**src/rtl/frame_sched_pkg.sv**
```systemverilog
// Shared timing defaults, arbiter state type and counter-width helper for the
// frame scheduler and its axis counters.
package frame_sched_pkg;

  localparam int DEF_H_RES  = 640;
  localparam int DEF_H_FP   = 16;
  localparam int DEF_H_SYNC = 96;
  localparam int DEF_H_BP   = 48;
  localparam int DEF_V_RES  = 480;
  localparam int DEF_V_FP   = 10;
  localparam int DEF_V_SYNC = 2;
  localparam int DEF_V_BP   = 33;

  typedef enum logic {
    IDLE,
    GRANTED
  } arb_state_t;

  // One extra bit over the total so the negative blanking range fits as signed.
  function automatic int cnt_width(input int total);
    return $clog2(total) + 1;
  endfunction

endpackage

```
**src/rtl/sync_counter.sv**
```systemverilog
// One signed display-timing axis: counts -(FP+SYNC+BP) .. RES-1 on step and
// derives the sync level, blanking and the end-of-axis wrap pulse.
module sync_counter
  import frame_sched_pkg::*;
#(
  parameter int RES      = DEF_H_RES,
  parameter int FP       = DEF_H_FP,
  parameter int SYNC     = DEF_H_SYNC,
  parameter int BP       = DEF_H_BP,
  parameter int POLARITY = 0,
  parameter int W        = cnt_width(RES + FP + SYNC + BP)
) (
  input  logic                clk,
  input  logic                reset,
  input  logic                step,
  output logic                wrap,
  output logic                sync,
  output logic                blank,
  output logic signed [W-1:0] count
);

  localparam logic signed [W-1:0] CNT_MIN = W'(-(FP + SYNC + BP));
  localparam logic signed [W-1:0] CNT_MAX = W'(RES - 1);
  localparam logic signed [W-1:0] SYNC_LO = W'(-(SYNC + BP));
  localparam logic signed [W-1:0] SYNC_HI = W'(-BP);

  logic signed [W-1:0] count_q, count_d;
  logic                sync_act;

  always_comb begin
    // NOTE: every combinational output takes a default first, so no path can
    // leave it unassigned and infer a latch.
    count_d = count_q;
    if (step) begin
      count_d = (count_q == CNT_MAX) ? CNT_MIN : count_q + W'(1);
    end
  end

  always_ff @(posedge clk) begin
    // NOTE: state registers use non-blocking assignment so every flop samples
    // pre-edge values regardless of process ordering.
    if (reset) begin
      count_q <= CNT_MIN;
    end else begin
      count_q <= count_d;
    end
  end

  assign sync_act = (count_q >= SYNC_LO) && (count_q < SYNC_HI);
  assign sync     = (POLARITY != 0) ? sync_act : !sync_act;
  assign blank    = count_q[W-1];
  assign wrap     = step && (count_q == CNT_MAX);
  assign count    = count_q;

endmodule

```
**src/rtl/frame_scheduler.sv**
```systemverilog
// Frame scheduler: pixel divider, horizontal/vertical timing, shader-start
// pulses and program-memory arbitration that grants the loader in vblank only.
module frame_scheduler
  import frame_sched_pkg::*;
#(
  parameter int H_RES    = DEF_H_RES,
  parameter int H_FP     = DEF_H_FP,
  parameter int H_SYNC   = DEF_H_SYNC,
  parameter int H_BP     = DEF_H_BP,
  parameter int V_RES    = DEF_V_RES,
  parameter int V_FP     = DEF_V_FP,
  parameter int V_SYNC   = DEF_V_SYNC,
  parameter int V_BP     = DEF_V_BP,
  parameter int POLARITY = 0,
  parameter int PIX_DIV  = 4,
  localparam int XW      = cnt_width(H_RES + H_FP + H_SYNC + H_BP),
  localparam int YW      = cnt_width(V_RES + V_FP + V_SYNC + V_BP)
) (
  input  logic                 clk,
  input  logic                 reset,
  input  logic                 enable,
  input  logic                 load_req,
  input  logic                 load_done,
  output logic                 load_grant,
  output logic                 frame_skip,
  output logic                 hsync,
  output logic                 vsync,
  output logic                 blank,
  output logic signed [XW-1:0] x,
  output logic signed [YW-1:0] y,
  output logic                 pix_stb,
  output logic                 shader_start,
  output logic                 line_start,
  output logic                 frame_start
);

  localparam int              DW       = $clog2(PIX_DIV);
  localparam logic [DW-1:0]   DIV_LAST = DW'(PIX_DIV - 1);
  localparam logic signed [YW-1:0] Y_MIN        = YW'(-(V_FP + V_SYNC + V_BP));
  localparam logic signed [YW-1:0] Y_GRANT_MAX  = YW'(-2);
  localparam logic signed [YW-1:0] Y_LAST_BLANK = YW'(-1);

  logic [DW-1:0] div_q, div_d;
  logic          h_blank, v_blank;
  arb_state_t    state_q, state_d;
  logic          skip_q, skip_d;
  logic          grant_window;

  // Pixel divider
  always_comb begin
    div_d = div_q;
    if (enable) begin
      div_d = pix_stb ? '0 : div_q + DW'(1);
    end
  end

  assign pix_stb = enable && (div_q == DIV_LAST);

  sync_counter #(
    .RES(H_RES), .FP(H_FP), .SYNC(H_SYNC), .BP(H_BP),
    .POLARITY(POLARITY), .W(XW)
  ) u_h_counter (
    .clk  (clk),
    .reset(reset),
    .step (pix_stb),
    .wrap (line_start),
    .sync (hsync),
    .blank(h_blank),
    .count(x)
  );

  sync_counter #(
    .RES(V_RES), .FP(V_FP), .SYNC(V_SYNC), .BP(V_BP),
    .POLARITY(POLARITY), .W(YW)
  ) u_v_counter (
    .clk  (clk),
    .reset(reset),
    .step (line_start),
    .wrap (frame_start),
    .sync (vsync),
    .blank(v_blank),
    .count(y)
  );

  assign blank        = h_blank || v_blank;
  assign shader_start = enable && (div_q == '0) && !blank && !skip_q;

  // Granting no later than y == -2 leaves the loader at least one whole blank line.
  assign grant_window = (y >= Y_MIN) && (y <= Y_GRANT_MAX);

  always_ff @(posedge clk) begin
    if (reset) begin
      state_q <= IDLE;
    end else begin
      state_q <= state_d;
    end
  end

  always_comb begin
    state_d = state_q;
    case (state_q)
      IDLE:    if (load_req && grant_window) state_d = GRANTED;
      GRANTED: if (load_done)                state_d = IDLE;
      default: state_d = IDLE;
    endcase
  end

  always_comb begin
    load_grant = (state_q == GRANTED);
  end

  // A loader still holding memory when active video begins costs the whole frame.
  always_comb begin
    skip_d = skip_q;
    if (frame_start) begin
      skip_d = 1'b0;
    end else if (line_start && (y == Y_LAST_BLANK) && (state_q == GRANTED) && !load_done) begin
      skip_d = 1'b1;
    end
  end

  always_ff @(posedge clk) begin
    if (reset) begin
      div_q  <= '0;
      skip_q <= 1'b0;
    end else begin
      div_q  <= div_d;
      skip_q <= skip_d;
    end
  end

  assign frame_skip = skip_q;

endmodule

```
**config.mk**
```make
export PLATFORM = ihp-sg13g2
export DESIGN_NAME = frame_scheduler
export DESIGN_NICKNAME = d
export VERILOG_FILES = /design/src/rtl/frame_sched_pkg.sv /design/src/rtl/sync_counter.sv /design/src/rtl/frame_scheduler.sv
export SDC_FILE = /design/constraint.sdc
export NUM_CORES = 1
export LEC_CHECK = 0
export BUFFER_PORTS_ARGS = -buffer_cell sg13g2_buf_2
export CORE_UTILIZATION = 55
export CTS_BUF_LIST = sg13g2_buf_8
export DETAILED_ROUTE_END_ITERATION = 6
export PLACE_DENSITY = 0.82
export SLEW_MARGIN = 0
export SYNTH_ARGS = -nofsm -noshare
export SYNTH_HDL_FRONTEND = slang
export SYNTH_SLANG_ARGS = --single-unit
```
**constraint.sdc**
```tcl
create_clock -name clk -period 1.31 [get_ports clk]
set_input_delay 0.131 -clock clk [delete_from_list [all_inputs] [get_ports clk]]
set_output_delay 0.131 -clock clk [all_outputs]
set_load 0.005 [all_outputs]
```
**ihp-sg13g2_excerpts/config.mk**
```make
# From ihp-sg13g2/config.mk (excerpt)
# The design's config.mk overrides what is set with ?=.
export DONT_USE_CELLS += \
sg13g2_lgcp_1 \
sg13g2_sighold \
sg13g2_slgcp_1 \
sg13g2_dfrbp_2
export IO_PLACER_V ?= Metal2
export IO_PLACER_H ?= Metal3
export CORE_MARGIN ?= 17.5
export PLACE_DENSITY ?= 0.65
export MIN_ROUTING_LAYER    ?= Metal2
export MAX_ROUTING_LAYER    ?= Metal5
```
**ihp-sg13g2_excerpts/tech.lef**
```lef
# From ihp-sg13g2/lef/sg13g2_tech.lef (excerpt)
LAYER Metal2
  TYPE ROUTING ;
  DIRECTION VERTICAL ;
  PITCH 0.48 ;
  WIDTH 0.20 ;
END Metal2
LAYER Metal3
  TYPE ROUTING ;
  DIRECTION HORIZONTAL ;
  PITCH 0.42 ;
  WIDTH 0.20 ;
END Metal3
LAYER Metal4
  TYPE ROUTING ;
  DIRECTION VERTICAL ;
  PITCH 0.48 ;
  WIDTH 0.20 ;
END Metal4
LAYER Metal5
  TYPE ROUTING ;
  DIRECTION HORIZONTAL ;
  PITCH 0.42 ;
  WIDTH 0.20 ;
END Metal5
# From ihp-sg13g2/lef/sg13g2_stdcell.lef (excerpt)
SITE CoreSite
  CLASS CORE ;
  SIZE 0.48 BY 3.78 ;
END CoreSite
```
**ihp-sg13g2_excerpts/setRC.tcl**
```tcl
# From ihp-sg13g2/setRC.tcl (excerpt)
# kohm/um and pF/um, for estimates until the routed wires are extracted.
set_layer_rc -layer Metal2 -resistance 2.53519E-03 -capacitance 1.69121E-04
set_layer_rc -layer Metal3 -resistance 1.54329E-03 -capacitance 1.82832E-04
set_layer_rc -layer Metal4 -resistance 6.31424E-04 -capacitance 1.66454E-04
set_layer_rc -layer Metal5 -resistance 6.84051E-04 -capacitance 8.57431E-05
set_wire_rc -signal -resistance 2.07259E-03 -capacitance 1.73072E-04
set_wire_rc -clock -resistance 2.48603E-03 -capacitance 1.44812E-04
```
**ihp-sg13g2_excerpts/cells.lib**
```liberty
/* Parts of the Liberty data used for synthesis and timing (excerpt, values as in the source).
   Cells: for some kinds of gate, the type with the most instances after synthesis (run 1). Some
   cells of the worst setup path after layout (run 1) are included. Some of that path's arcs have
   their delay table, with only the index points near the path's slews and loads. Other cells,
   attributes and tables are omitted. */
/* ihp-sg13g2/lib/sg13g2_stdcell_typ_1p20V_25C.lib */
library (sg13g2_stdcell_typ_1p20V_25C) {
  delay_model : table_lookup;
  capacitive_load_unit (1,pf);
  leakage_power_unit : "1pW";
  time_unit : "1ns";
  voltage_unit : "1V";
  input_threshold_pct_fall : 50;
  input_threshold_pct_rise : 50;
  nom_temperature : 25;
  nom_voltage : 1.2;
  output_threshold_pct_fall : 50;
  output_threshold_pct_rise : 50;
  slew_lower_threshold_pct_fall : 20;
  slew_lower_threshold_pct_rise : 20;
  slew_upper_threshold_pct_fall : 80;
  slew_upper_threshold_pct_rise : 80;
  operating_conditions (sg13g2_stdcell_typ_1p20V_25C) {
    process : 1;
    temperature : 25;
    voltage : 1.2;
  }
  lu_table_template (TIMING_DELAY_7x7ds1) {
    variable_1 : input_net_transition;
    variable_2 : total_output_net_capacitance;
  }
  cell (sg13g2_buf_2) {
    area : 9.072;
    pin (X) {
      direction : "output";
      function : "A";
      max_capacitance : 0.6;
      timing () {
        related_pin : "A";
        timing_sense : positive_unate;
        timing_type : combinational;
        cell_rise (TIMING_DELAY_7x7ds1) {
          index_1 ("0.0186, 0.0966, 0.174");
          index_2 ("0.001, 0.0468");
          values ( \
            "0.0560683, 0.126202", \
            "0.0935084, 0.164723", \
            "0.117733, 0.190429" \
          );
        }
      }
    }
    pin (A) {
      direction : "input";
      capacitance : 0.00261926;
    }
  }
  cell (sg13g2_dfrbpq_1) {
    area : 48.9888;
    cell_leakage_power : 510.516;
    pin (Q) {
      direction : "output";
      function : "IQ";
      max_capacitance : 0.3;
    }
    pin (CLK) {
      direction : "input";
      capacitance : 0.00276968;
    }
    pin (D) {
      direction : "input";
      capacitance : 0.00141962;
    }
    pin (RESET_B) {
      direction : "input";
      capacitance : 0.00508666;
    }
    ff (IQ,IQN) {
      clear : "RESET_B'";
      clocked_on : "CLK";
      next_state : "D";
    }
  }
  cell (sg13g2_dfrbpq_2) {
    area : 50.8032;
    pin (Q) {
      direction : "output";
      function : "IQ";
      max_capacitance : 0.6;
      timing () {
        related_pin : "CLK";
        timing_sense : non_unate;
        timing_type : rising_edge;
        cell_rise (TIMING_DELAY_7x7ds1) {
          index_1 ("0.0186, 0.0966");
          index_2 ("0.001, 0.0468, 0.078");
          values ( \
            "0.167479, 0.239245, 0.282804", \
            "0.205028, 0.276785, 0.320311" \
          );
        }
      }
    }
    pin (CLK) {
      direction : "input";
      capacitance : 0.00277906;
    }
    pin (D) {
      direction : "input";
      capacitance : 0.00142328;
    }
    pin (RESET_B) {
      direction : "input";
      capacitance : 0.00513072;
    }
    ff (IQ,IQN) {
      clear : "RESET_B'";
      clocked_on : "CLK";
      next_state : "D";
    }
  }
  cell (sg13g2_nand2_2) {
    area : 10.8864;
    pin (Y) {
      direction : "output";
      function : "!(A*B)";
      max_capacitance : 0.6;
      timing () {
        related_pin : "A";
        timing_sense : negative_unate;
        timing_type : combinational;
        cell_fall (TIMING_DELAY_7x7ds1) {
          index_1 ("0.0966, 0.174");
          index_2 ("0.001, 0.0468, 0.078");
          values ( \
            "0.0486642, 0.169885, 0.237191", \
            "0.0604594, 0.205843, 0.277278" \
          );
        }
      }
    }
    pin (A) {
      direction : "input";
      capacitance : 0.00559162;
    }
    pin (B) {
      direction : "input";
      capacitance : 0.00571313;
    }
  }
  cell (sg13g2_nand4_1) {
    area : 10.8864;
    cell_leakage_power : 91.5718;
    pin (Y) {
      direction : "output";
      function : "!(A*B*C*D)";
      max_capacitance : 0.3;
    }
    pin (A) {
      direction : "input";
      capacitance : 0.00287103;
    }
    pin (B) {
      direction : "input";
      capacitance : 0.00301034;
    }
    pin (C) {
      direction : "input";
      capacitance : 0.00302907;
    }
    pin (D) {
      direction : "input";
      capacitance : 0.00299934;
    }
  }
  cell (sg13g2_nor2_1) {
    area : 7.2576;
    cell_leakage_power : 82.9235;
    pin (Y) {
      direction : "output";
      function : "!(A+B)";
      max_capacitance : 0.3;
      timing () {
        related_pin : "A";
        timing_sense : negative_unate;
        timing_type : combinational;
        cell_rise (TIMING_DELAY_7x7ds1) {
          index_1 ("0.0186, 0.0966, 0.174");
          index_2 ("0.001, 0.0234, 0.039");
          values ( \
            "0.0419479, 0.172917, 0.262696", \
            "0.0656106, 0.20404, 0.294121", \
            "0.078468, 0.231196, 0.322426" \
          );
        }
      }
    }
    pin (A) {
      direction : "input";
      capacitance : 0.00304068;
    }
    pin (B) {
      direction : "input";
      capacitance : 0.00291906;
    }
  }
}
```
# Word level (Yosys, flattened, before mapping)
# Cells that the tools add are included.
[op_classes] addsub=3 multipliers=0 div=0 order_cmp=6 n_eq_ne=4 shifts=0 muxes=6 bitwise=1 reduce_logical=21
[op_table] operator="$add 11x2->11 const B" n=2
[op_table] operator="$ge 11x7->1 const B" n=2
[op_table] operator="$lt 11x7->1 const B" n=2
[op_table] operator="$mux 11" n=2
[op_table] operator="$logic_and 1x1->1" n=13
[op_table] operator="$eq 11x1->1 const B" n=1
[op_table] operator="$eq 11x10->1 const B" n=1
[op_table] operator="$eq 11x11->1 const B" n=1
[op_table] operator="$ge 11x9->1 const B" n=1
[op_table] operator="$le 11x2->1 const B" n=1
[op_table] operator="$logic_not 1->1" n=5
[op_table] operator="$add 2x1->2 const B" n=1
[op_table] operator="$eq 2x2->1 const B" n=1
[op_table] operator="$logic_not 2->1" n=1
[op_table] operator="$mux 1" n=2
[op_table] operator="$mux 2" n=1
[op_table] operator="$pmux 1 s2" n=1
[op_table] operator="$reduce_or 2->1" n=1
[op_table] operator="$logic_or 1x1->1" n=1
[op_table] operator="$not 1->1" n=1
[totals] ff_bits=26 latchBits=0 ram_bits=0 rom_bits=0 inputBits=5 output_inout_bits=31 elab_cells=46 memories=0

# Logic depth before layout (Yosys ltp)
# Gate-level depths: netlist (run 1).
[logic_depth] word_depth=6 depth_mapped=7

# Cells and area by module
# A second synthesis (run 1) with hierarchy kept.
[unflattened] hier_cells=164 hier_area_um2=2652.6
[by_module_without_submodules] mod="sync_counter at u_h_counter" n_inst=1 cells_per_inst=67 area_each_um2=1119.4
[by_module_without_submodules] mod="sync_counter at u_v_counter" n_inst=1 cells_per_inst=64 area_each_um2=1072.3
[by_module_without_submodules] mod="frame_scheduler" n_inst=1 cells_per_inst=33 area_each_um2=460.9

# Worst setup path after synthesis (run 1)
# No wires, ideal clock.
[synth_path] path_type="flip-flop to flip-flop" from="reg u_v_counter.count_q[0] (netlist: u_v_counter.count[0])" to="reg u_v_counter.count_q[8] (netlist: u_v_counter.count[8])" arrival_time_ns=1.045 required_ns=1.191 slack_ns=0.146 stages_incl_launch_ff=8 period_less_slack_ns=1.164 cell_sequence="dfrbpq_1 > and4_1 > buf_1 > and3_1 > buf_2 > nand4_1 > xor2_1 > nand2b_1"
[synth_via] elab_chain_cells=2 word_cells_on_any_way=3 classes_between="add/sub (1); eq/ne (1); mux (1)"
[synth_rtl] item="from (decl)" line="sync_counter.sv:27" rtl="logic signed [W-1:0] count_q, count_d;"
[synth_rtl] item="from (signal assigned)" line="sync_counter.sv:45" rtl="count_q <= count_d;"
[synth_rtl] item="$add 11x2->11 / $eq 11x10->1 (equally long branches)" line="sync_counter.sv:35" rtl="count_d = (count_q == CNT_MAX) ? CNT_MIN : count_q + W'(1);"
[synth_rtl] item="$mux 11 *" line="sync_counter.sv:35"
# Every way passes the cells marked *; elsewhere a longest branch is shown, timed or not.
# A chain may end at the register's enable or synchronous reset.

# Final worst setup path (run 1)
[layout_path] from="reg u_h_counter.count_q[6] (netlist: u_h_counter.count[6])" to="out frame_start"
[layout_via] elab_chain_cells=3
[layout_rtl] item="from (decl)" line="sync_counter.sv:27"
[layout_rtl] item="from (signal assigned)" line="sync_counter.sv:45"
[layout_rtl] item="$eq 11x11->1" line="sync_counter.sv:52" rtl="assign wrap = step && (count_q == CNT_MAX);"
[layout_rtl] item="$logic_and 1x1->1 (2 in a row)" line="sync_counter.sv:52"
[layout_rtl] item="to (decl)" line="frame_scheduler.sv:34" rtl="output logic frame_start"
# No other way between the ends.

# Cells and area after synthesis (run 1), for the excerpt's cell types
[synth_cell_usage] lib_cell="dfrbpq_1" n=26 area_um2=1273.7
[synth_cell_usage] lib_cell="nand4_1" n=14 area_um2=152.4
[synth_cell_usage] lib_cell="nor2_1" n=12 area_um2=87.1
[synth_cell_usage] lib_cell="nand2_2" n=1 area_um2=10.9
[synth_cell_usage] lib_cell="buf_2" n=1 area_um2=9.1
[synth_cell_usage] lib_cell="types not in the excerpt (26)" n=104 area_um2=1074.1
[synth_cell_usage] lib_cell="total" n=158 area_um2=2607.3

# Cell delays on the worst setup path of the routed design (run 1)
# With extracted wires. A load is pins plus wire; the timer also models wire resistance, so a delay can differ from the table's value at that load.
[layout_path_start] path_type="flip-flop to output port" launch_clk_at_ns=0.1433
[layout_arcs] lib_cell="dfrbpq_2" arc="CLK->Q" edges="rise->rise" input_wire_delay_ns=0.0000 input_slew_ns=0.0287 fanout=5 load_pF=0.0223 arc_delay_ns=0.2054
[layout_arcs] lib_cell="nand3_1" arc="C->Y" edges="rise->fall" input_wire_delay_ns=0.0004 input_slew_ns=0.0572 fanout=3 load_pF=0.0141 arc_delay_ns=0.1505
[layout_arcs] lib_cell="nor3_2" arc="B->Y" edges="fall->rise" input_wire_delay_ns=0.0001 input_slew_ns=0.1378 fanout=4 load_pF=0.0206 arc_delay_ns=0.1889
[layout_arcs] lib_cell="nand2_2" arc="A->Y" edges="rise->fall" input_wire_delay_ns=0.0004 input_slew_ns=0.1656 fanout=2 load_pF=0.0247 arc_delay_ns=0.1327
[layout_arcs] lib_cell="buf_8" arc="A->X" edges="fall->fall" input_wire_delay_ns=0.0004 input_slew_ns=0.1066 fanout=4 load_pF=0.0194 arc_delay_ns=0.1100
[layout_arcs] lib_cell="nor2_1" arc="A->Y" edges="fall->rise" input_wire_delay_ns=0.0002 input_slew_ns=0.0257 fanout=1 load_pF=0.0033 arc_delay_ns=0.0578
[layout_arcs] lib_cell="buf_2" arc="A->X" edges="rise->rise" input_wire_delay_ns=0.0000 input_slew_ns=0.0683 fanout=1 load_pF=0.0074 arc_delay_ns=0.0898
[layout_capture] arrival_time_ns=1.0801 required_ns=1.1790 slack_ns=0.0989

==> out/qor.yml, run 1 <==
coreArea_mm2: 0.004380
io_buffers: 35
final_max_slew_viol_count: 0
end_kind: "output port"
r2r_slack_ns: 0.11
die_w_um: 103.9
hold_viol: 0
post-place-ws_ns: 0.07642
synth.top_cell.area_share: 0.4885
ff2ff_path_depth: 6
max_slew_margin: 0.9178
dieArea_mm2: 0.01078
leakage_uw: 0.08618
worstHoldStart: "reset"
min_period_ns: 1.211
floorplan.initialDensity: 0.5953
fin_worst_skew_ns: 0.001790
fanout_violations: 0
max_freq_mhz: 825.7
setup_slack_ns: 0.09889
syn_inst: 158
die_h_um: 103.9
grt_pass1_wl_um: 8150
final_common_cell: "buf_2"
worstPathMaxFanout: 5
ir_drop_mv: 11.10
drtPass1Iterations: 4
clockBufferDepth: 2
antenna_found_initial: 0
total_power_uw: 1563
detail_route.wl_per_cell_um: 20.88
required_ns: 1.18
grt.overflow.total: 0
period_share: 0.9245
synthTopCellsByArea: "dfrbpq_1, xor2_1, nand4_1, a21o_1, nand2_1"
crit_type: "register to output port"
clk_latency_ns: 0.14
drive_above_1_share: 0.2092
n_fill_cell: 185
final_cell_mix: "buf_2, tiehi, dfrbpq_1"
vias: 1320
ios: 36
yosysSeqAreaShare: 0.4885
taps: 0
area_growth_pct: 28.25
min_path_type: "input pin to register"
crit_start: "u_h_counter.count[6]"
grt_pass1_vias: 1267
cts_sinks: 26
ys_ff_latch: 26
diodes: 0
critPathLaunchType: "register"
fin_setup_tns_ns: 0
cts_root_buf: "buf_8"
numCtsBuffers: 5
num_rows: 17
grt_max_degree: 9
final_cells: 239
numPlacedInstances: 224
r2r-start: "u_h_counter.count[1]"
status: "finished clean"
viasPerCell: 5.523
drc: 0
yosys.area.top_type: "dfrbpq_1"
hpwlAfterDp_um: 3942
routed_wirelength_um: 4991
antenna_left: 0
synth_area_per_cell_um2: 16.50
yosysUniqueCellTypes: 31
gp_congestion: 0.4862
hold_end: "u_h_counter.count[10]"
whs_path_depth: 2
nets: 244
ys_warn_count: 1
cts_tree: "done"
p_per_area_mw_per_mm2: 467.3
setup_violations: 0
drt_iter0_drc: 68
cap_viol_max_count: 0
synth_area_mm2: 0.002607
r2r_end: "u_v_counter.count[3]"
htree_levels: 2
worstMarginPinSlew_ns: 0.2061
clk_pin_slew_ns: 0.03
cp.arrival_ns: 1.08
grt_usage: 0.06846
==> power breakdown <==
part           internal (uW)  switching (uW)  total (uW)
Sequential              1030            5.98        1040
Combinational           19.2            26.5        45.8
Clock                    286             194         481
==> worst max path at each step <==
stage          cells past startpoint                   end
2_1_floorplan                      7  u_v_counter.count[8]
3_3_place_gp                       6  u_v_counter.count[3]
3_5_place_dp                       6  u_v_counter.count[3]
4_1_cts                            6           frame_start
5_1_grt                            6           frame_start
6_report                           6           frame_start
==> critical path: stages, from the launching register on <==
cell and delay (ns):
dfrbpq_2 0.21, nand3_1 0.15, nor3_2 0.19, nand2_2 0.13
buf_8 0.11, nor2_1 0.06, buf_2 0.09
==> Yosys cell counts <==
| library cell | instances |
|---|---|
| mux2_1 | 1 |
| and2_1 | 4 |
| nand3_1 | 8 |
| nand2_2 | 1 |
| a21oi_1 | 4 |
| a221oi_1 | 1 |
| o21ai_1 | 6 |
| or2_1 | 3 |
| and4_1 | 1 |
| dfrbpq_1 | 26 |
| buf_2 | 1 |
| buf_8 | 1 |
| nor2b_1 | 4 |
| nand2b_1 | 9 |
| nor3_1 | 4 |
| inv_1 | 4 |
| xnor2_1 | 3 |
| nand2_1 | 13 |
| nor3_2 | 1 |
| buf_1 | 6 |
| nand4_1 | 14 |
| and3_1 | 3 |
| nor2_2 | 1 |
| a21o_1 | 11 |
| tiehi | 1 |
| or3_1 | 1 |
| inv_4 | 1 |
| xor2_1 | 11 |
| nor4_1 | 1 |
| nand3b_1 | 1 |
| nor2_1 | 12 |
==> metrics by stage <==
step	hold WS, ns	cell area [um2]	utilization
2_1_floorplan	0.2533	2789	-
3_3_place_gp	0.3103	3133	0.7154
3_5_place_dp	0.3230	3133	0.7154
4_1_cts	0.1924	3262	0.7448
5_1_grt	0.1971	3344	0.7635
6_report	0.1955	3344	0.7635
==> cells by family after synthesis <==
| logic type | Yosys count | share of synthesized area |
|---|---|---|
| muxes | 1 | 0.006959 |
| DFF | 26 | 0.4885 |
| buffers and inverters | 13 | 0.04175 |
| and+or+nand+nor | 81 | 0.2881 |
| other | 1 | 0.002784 |
| xor gates and xnor gates | 14 | 0.07794 |
| AOI/OAI and AO/OA | 22 | 0.09395 |
==> per-layer routing <==
layer / global-route usage / routed length (um) / vias to the layer above
Metal1: - / - / 700
Metal2: 0.1924 / 2740 / 575
Metal3: 0.09391 / 2001 / 45
Metal4: 0.0009054 / 249 / 0
Metal5: 0 / 0 / -
==> state kept, by name, summed over array words and instances, names as in the netlist <==
name and cells:
u_h_counter.count 11, u_v_counter.count 11, div_q 2, frame_skip 1, load_grant 1
==> area by class of cell <==
class	count	area, um2	area share
flip-flops and latches	26	1281	0.3831
multi-input cells	118	1217	0.3641
repair buffers	57	495.3	0.1481
tie cells	26	188.7	0.05643
clock buffers	5	117.9	0.03527
inverters	5	32.66	0.009767
clock inverters	2	10.89	0.003256
==> what timing repair did <==
item,4_1_cts,5_1_grt
setup buffers,0,8
resized for setup,0,6
hold buffers,0,0
endpoints found under the setup margin,0,8
(Power assumes the default switching activity.)
==> run 2: changes to the inputs <==
Settings changed: ABC_AREA from default to 1.
==> run 2 against run 1 <==
Compared with the run above: cell area is 2.7% lower; routed wire length increased by 4.3%; synthesized area decreased by 2.7%; count of clock-buffer cells in the layout unchanged; final cell count grew 7.5%; global-route usage increased by 0.21 points; power is 1.4% lower; first-iteration DRC count grew 46%; core utilization decreased by 1.0 points; non-clock buffer count down 9; critical path type is now register to register; largest cell class unchanged; highest routed layer unchanged.
==> out/qor.yml, run 2 <==
status: "finished clean"  # unchanged
swShare: 0.1413  # was 0.1452
drtPass1Iterations: 4  # unchanged
yosys-top-cells-count: "nand2_1, dfrbpq_1, nor2_1, inv_1, nor3_1"  # was dfrbpq_1, nand4_1, nand2_1, nor2_1
viasPerCell: 5.436  # was 5.523
final_max_slew_viol_count: 0  # unchanged
n_fill_cell: 200  # was 185
synth_compound_area_frac: 0.06578  # was 0.09395
dieArea_mm2: 0.01059  # was 0.01078 mm2
antenna_left: 0  # unchanged
p_per_area_mw_per_mm2: 473.7  # was 467.3 mW/mm2
cp_common_cell: "nor2_2"
multiInputGateArea_mm2: 0.001139  # was 0.001217 mm2
worstPathMaxFanout: 7  # was 5
cp_cell_sequence: "nand3_1 > nor2_2 > nand2_1 > nor2_2 > buf_1 > a21oi_1 > a22oi_1"  # was nand3_1 > nor3_2 > nand2_2 > buf_8 > nor2_1 > buf_2
antenna_found_initial: 0  # unchanged
holdBufCountCts: 0  # unchanged
synth_flop_cell: "dfrbpq_1"  # unchanged
ir_drop_mv: 3.697  # was 11.10 mV
critPathLaunchType: "register"  # unchanged
max_freq_mhz: 815.4  # was 825.7 MHz
gp_congestion: 0.4927  # was 0.4862
yosysUniqueCellTypes: 21  # was 31
cp_top_family: "simple AND/OR/NAND/NOR gates"  # unchanged
r2r_slack_ns: 0.08  # was 0.11 ns
yosysSeqAreaShare: 0.5022  # was 0.4885
fin_util: 0.7534  # was 0.7635
cts_sinks: 26  # unchanged
grt.overflow.total: 0  # unchanged
taps: 0  # unchanged
p_comb_frac: 0.025  # was 0.029
diodes: 0  # unchanged
synth_area_per_cell_um2: 14.09  # was 16.50 um2
wl_metal2_um: 2804  # was 2740 um
cts_tree: "done"  # unchanged
clockBufferDepth: 2  # unchanged
p_switching_uw: 217.8  # was 226.8 uW
clk_pin_slew_ns: 0.03  # about the same
drive_above_1_share: 0.1790  # was 0.2092
syn_inst: 180  # was 158
internal_power_uw: 1323  # was 1336 uW
die_w_um: 102.9  # was 103.9 um
synth-simple-area-share: 0.3548  # was 0.2881
metal4WireLength_um: 185  # was 249 um
period_share: 0.9362  # was 0.9245
total_power_uw: 1541  # was 1563 uW
num_rows: 17  # unchanged
power_frac_clock: 0.308  # about the same
min_path_type: "input pin to register"  # unchanged
cts_root_buf: "buf_8"  # unchanged
cp.arrival_ns: 1.24  # was 1.08 ns
detail_route.wl_per_cell_um: 20.26  # was 20.88 um
htree_levels: 2  # unchanged
crit_type: "register to register"  # was register to output port
nets: 262  # was 244
highest_layer: "Metal4"  # unchanged
final_cell_mix: "buf_2, nand2_1, dfrbpq_1, tiehi, nor2_1"  # was buf_2, tiehi, dfrbpq_1
synth_area_mm2: 0.002537  # was 0.002607 mm2
numCtsBuffers: 5  # unchanged
max_stage_delay_ns: 0.20  # was 0.21 ns
hpwlAfterDp_um: 4045  # was 3942 um
ys_ff_latch: 26  # unchanged
area_growth_pct: 28.25  # about the same
setup_violations: 0  # unchanged
ff_latch_area_mm2: 0.001274  # was 0.001281 mm2
required_ns: 1.32  # was 1.18 ns
synth.area.mux_share: 0  # was 0.006959
grt_pass1_wl_um: 8337  # was 8150 um
die_h_um: 102.9  # was 103.9 um
grt_max_degree: 9  # unchanged
ios: 36  # unchanged
max_slew_margin: 0.9088  # was 0.9178
coreArea_mm2: 0.004318  # was 0.004380 mm2
fanout_violations: 0  # unchanged
slowest_stage: "dfrbpq_1"  # was dfrbpq_2
dr_wl_metal3_um: 2217  # was 2001 um
final_common_cell: "buf_2"  # unchanged
drt_iter0_drc: 99  # was 68
crit_buf_inv: 1  # was 2
rsz0062_at_grt: "true"
ys_warn_count: 1  # unchanged
grt_pass1_vias: 1348  # was 1267
io_buffers: 35  # unchanged
synthXorXnorAreaFrac: 0.02289  # was 0.07794
synth.top_cell.area_share: 0.5022  # was 0.4885
fin_hold_ws_ns: 0.1705  # was 0.1955 ns
hold_viol: 0  # unchanged
yosysMostFrequentCell: "nand2_1"  # was dfrbpq_1
power_frac_seq: 0.667  # was 0.663
floorplan.initialDensity: 0.5874  # was 0.5953
vias: 1397  # was 1320
min_period_ns: 1.226  # was 1.211 ns
fin_area_mm2: 0.003253  # was 0.003344 mm2
end_kind: "register"  # was output port
leakage_uw: 0.08495  # was 0.08618 uW
grt_usage: 0.07053  # was 0.06846
synth_comb_area_leader: "simple AND/OR/NAND/NOR gates"  # unchanged
routed_wirelength_um: 5208  # was 4991 um
cap_viol_max_count: 0  # unchanged
yosys.area.top_type: "dfrbpq_1"  # unchanged
dpl-instance-area_mm2: 0.003035  # was 0.003133 mm2
worstMarginPinSlew_ns: 0.2287  # was 0.2061 ns
synthTopCellsByArea: "dfrbpq_1, nand2_1, nor2_1, nor3_1, inv_1"  # was dfrbpq_1, xor2_1, nand4_1, a21o_1, nand2_1
drc: 0  # unchanged
fin_worst_skew_ns: 0.003279  # was 0.001790 ns
clk_latency_ns: 0.14  # about the same
[run 2: changes by cell type in the layout (fill, tap and decap cells not counted), sizes merged, moves of 11 or more]
cell   previous run  this run
nand2            14        32
inv               7        22
nor2             13        26
nor3              5        17
a21o             11         0
nand4            14         3
[run 2: repair_timing]
action	in CTS	in global routing
resized for setup	0	2
endpoints found under the hold margin	0	0
setup endpoints to repair	0	17
setup buffers	0	10
[run 2: metal layers]
metal   GRT usage  up-vias
Metal5          0        -
Metal2     0.1868      625
Metal3     0.1061       41
Metal1          -      731
Metal4          0        0
[run 2: worst paths after layout]
path                          end            startpoint  cells past startpoint
min                    load_grant                 reset                      2
min reg2reg            frame_skip            frame_skip                      2
max reg2reg  u_v_counter.count[4]  u_h_counter.count[1]                      7
max          u_v_counter.count[4]  u_h_counter.count[1]                      7
[run 2: power groups by stage]
stage	Sequential [uW]	Combinational [uW]	Clock (uW)
3_5_place_dp	1040	35.6	0
5_1_grt	1030	43.3	511
3_3_place_gp	1040	34.9	0
4_1_cts	1030	36.3	483
6_report	1030	38.1	475
2_1_floorplan	1040	22.8	0
[run 2: stage by stage]
step                      setup TNS [ns]  cells  setup slack, ns
after floorplan                        0    205           0.2755
after global placement                 0    240           0.1172
after detailed placement               0    240           0.1198
after CTS                              0    247          0.09033
after global routing             -0.1818    257         -0.06416
final                                  0    257          0.08354
[run 2: final cells by class]
class                           count  share of cell area
Timing Repair Buffer               48              0.1272
Tie cell                           26             0.05800
Multi-Input combinational cell    130              0.3503
Inverter                           20             0.03346
Sequential cell                    26              0.3915
Clock buffer                        5             0.03625
Clock inverter                      2            0.003346
[run 2: logic make-up (layout without fill, tap and decap cells)]
logic type	after synthesis	count (layout)
other cells	1	26
flops	26	26
simple gates	108	108
xor+xnor	4	4
compound gates	18	18
buf+inv	23	75
==> run 3: changes to the inputs <==
Settings changed: CORE_ASPECT_RATIO from default to 1.4, CORE_UTILIZATION 55 to 30, PLACE_DENSITY 0.82 to default.
==> run 3 against run 2 <==
Compared with the run above: hold slack better by 0.0012 ns; register-to-register slack better by 0.06 ns; highest routed layer unchanged; combinational power is 3% lower; via count is 5.9% lower; routed wire length is 0.31% higher; final cell count is 1.6% lower; sequential power hardly changed; non-clock buffer count is 4 lower; cell area is 0.50% lower; count of clock-buffer cells in the layout stayed put; die area is 53% higher.
==> out/qor.yml, run 3 (synthesized netlist as in run 2, its figures left out) <==
nets: 258  # was 262
highest_layer: "Metal4"  # unchanged
ir_drop_mv: 3.108  # was 3.697 mV
total_power_uw: 1553  # was 1541 uW
cts_sinks: 26  # unchanged
area_growth_pct: 27.61  # was 28.25%
setup_slack_ns: 0.1470  # was 0.08354 ns
vias: 1315  # was 1397
worstMarginPinSlew_ns: 0.2202  # was 0.2287 ns
period_share: 0.8878  # was 0.9362
grt_pass1_vias: 1243  # was 1348
wl_metal2_um: 2976  # was 2804 um
grt_max_degree: 9  # unchanged
p_comb_frac: 0.024  # was 0.025
ios: 36  # unchanged
internal_power_uw: 1323  # about the same
leakage_uw: 0.3155  # was 0.08495 uW
routed_wirelength_um: 5224  # was 5208 um
grt.overflow.total: 0  # unchanged
antenna_left: 0  # unchanged
required_ns: 1.32  # about the same
dieArea_mm2: 0.01621  # was 0.01059 mm2
end_kind: "register"  # unchanged
cap_viol_max_count: 0  # unchanged
final_cell_mix: "buf_2, nand2_1, dfrbpq_1, tiehi, nor2_1"  # unchanged
power_frac_seq: 0.662  # was 0.667
htree_levels: 2  # unchanged
crit_type: "register to register"  # unchanged
grt_usage: 0.04655  # was 0.07053
p_per_area_mw_per_mm2: 479.8  # was 473.7 mW/mm2
clockBufferDepth: 2  # unchanged
drtPass1Iterations: 4  # unchanged
grt_pass1_wl_um: 8136  # was 8337 um
dr_wl_metal3_um: 1978  # was 2217 um
detail_route.wl_per_cell_um: 20.65  # was 20.26 um
taps: 0  # unchanged
coreArea_mm2: 0.008179  # was 0.004318 mm2
metal4WireLength_um: 270  # was 185 um
swShare: 0.1478  # was 0.1413
max_slew_margin: 0.9122  # was 0.9088
worstPathMaxFanout: 4  # was 7
critPathLaunchType: "register"  # unchanged
drive_above_1_share: 0.1858  # was 0.1790
viasPerCell: 5.198  # was 5.436
hpwlAfterDp_um: 4351  # was 4045 um
fin_worst_skew_ns: 0.001325  # was 0.003279 ns
post-place-ws_ns: 0.08739  # was 0.1198 ns
setup_violations: 0  # unchanged
antenna_found_initial: 0  # unchanged
final_max_slew_viol_count: 0  # unchanged
num_rows: 28  # was 17
drc: 0  # unchanged
min_path_type: "input pin to register"  # unchanged
cts_tree: "done"  # unchanged
hold_viol: 0  # unchanged
status: "finished clean"  # unchanged
cts_root_buf: "buf_8"  # unchanged
numCtsBuffers: 5  # unchanged
min_period_ns: 1.163  # was 1.226 ns
fanout_violations: 0  # unchanged
clk_latency_ns: 0.14  # about the same
io_buffers: 35  # unchanged
die_w_um: 112.7  # was 102.9 um
die_h_um: 143.8  # was 102.9 um
drt_iter0_drc: 94  # was 99
power_frac_clock: 0.315  # was 0.308
diodes: 0  # unchanged
gp_congestion: 0.4852  # was 0.4927
cp.arrival_ns: 1.18  # was 1.24 ns
max_freq_mhz: 859.9  # was 815.4 MHz
p_switching_uw: 229.5  # was 217.8 uW
final_common_cell: "buf_2"  # unchanged
floorplan.initialDensity: 0.3101  # was 0.5874
clk_pin_slew_ns: 0.03  # about the same
## run 3: metrics by stage
step                      hold WS [ns]    util  instances  instance area (um2)    TNS, ns
after floorplan                 0.2464       -        205                 2718          0
after global placement          0.2982  0.3738        243                 3057          0
after detailed placement        0.3034  0.3738        243                 3057          0
after CTS                       0.1659  0.3895        250                 3186          0
after global routing            0.1748  0.3957        253                 3237  -0.003286
final                           0.1717  0.3957        253                 3237          0
## run 3: what timing repair did
item                                    in CTS  in global routing
setup buffers                                0                  3
endpoints found under the setup margin       0                 11
gates resized for setup                      0                  1
hold buffers                                 0                  0
## run 3: cell type report
class	instances	area [um2]
Clock buffer	5	117.9
Clock inverter	2	10.89
Fill cell	554	4942
Inverter	20	108.9
Multi-Input combinational cell	130	1129
Sequential cell	26	1274
Tie cell	26	188.7
Timing Repair Buffer	44	408.2
## run 3: power groups by stage
stage / clock network (uW) / registers [uW] / logic [uW]
global placement: 0 / 1040 / 35.4
CTS: 502 / 1030 / 36.0
detailed placement: 0 / 1040 / 35.9
finish: 489 / 1030 / 36.8
floorplan: 0 / 1040 / 22.8
global route: 537 / 1030 / 42.3
## run 3: critical path, cell delays in order (launching register included)
cell and delay, ns:
dfrbpq_1 0.20, inv_1 0.05, nand2_1 0.05, nor3_1 0.19, nand3_1 0.18, buf_2 0.13
nor2b_1 0.10, nor2_1 0.06, nor3_1 0.09
## run 3: path summary, 6_finish.rpt
path | end | from | cells after the start | slack (ns)
hold / removal | load_grant | reset | 2 | 0.17
setup reg to reg | u_v_counter.count[5] | u_h_counter.count[8] | 8 | 0.15
hold reg to reg | frame_skip | frame_skip | 2 | 0.31
setup / recovery | u_v_counter.count[5] | u_h_counter.count[8] | 8 | 0.15
## run 3: per-layer routing
layer	global-route usage	vias up
Metal1	-	731
Metal2	0.1332	551
Metal3	0.06223	33
Metal4	0	0
Metal5	0	-
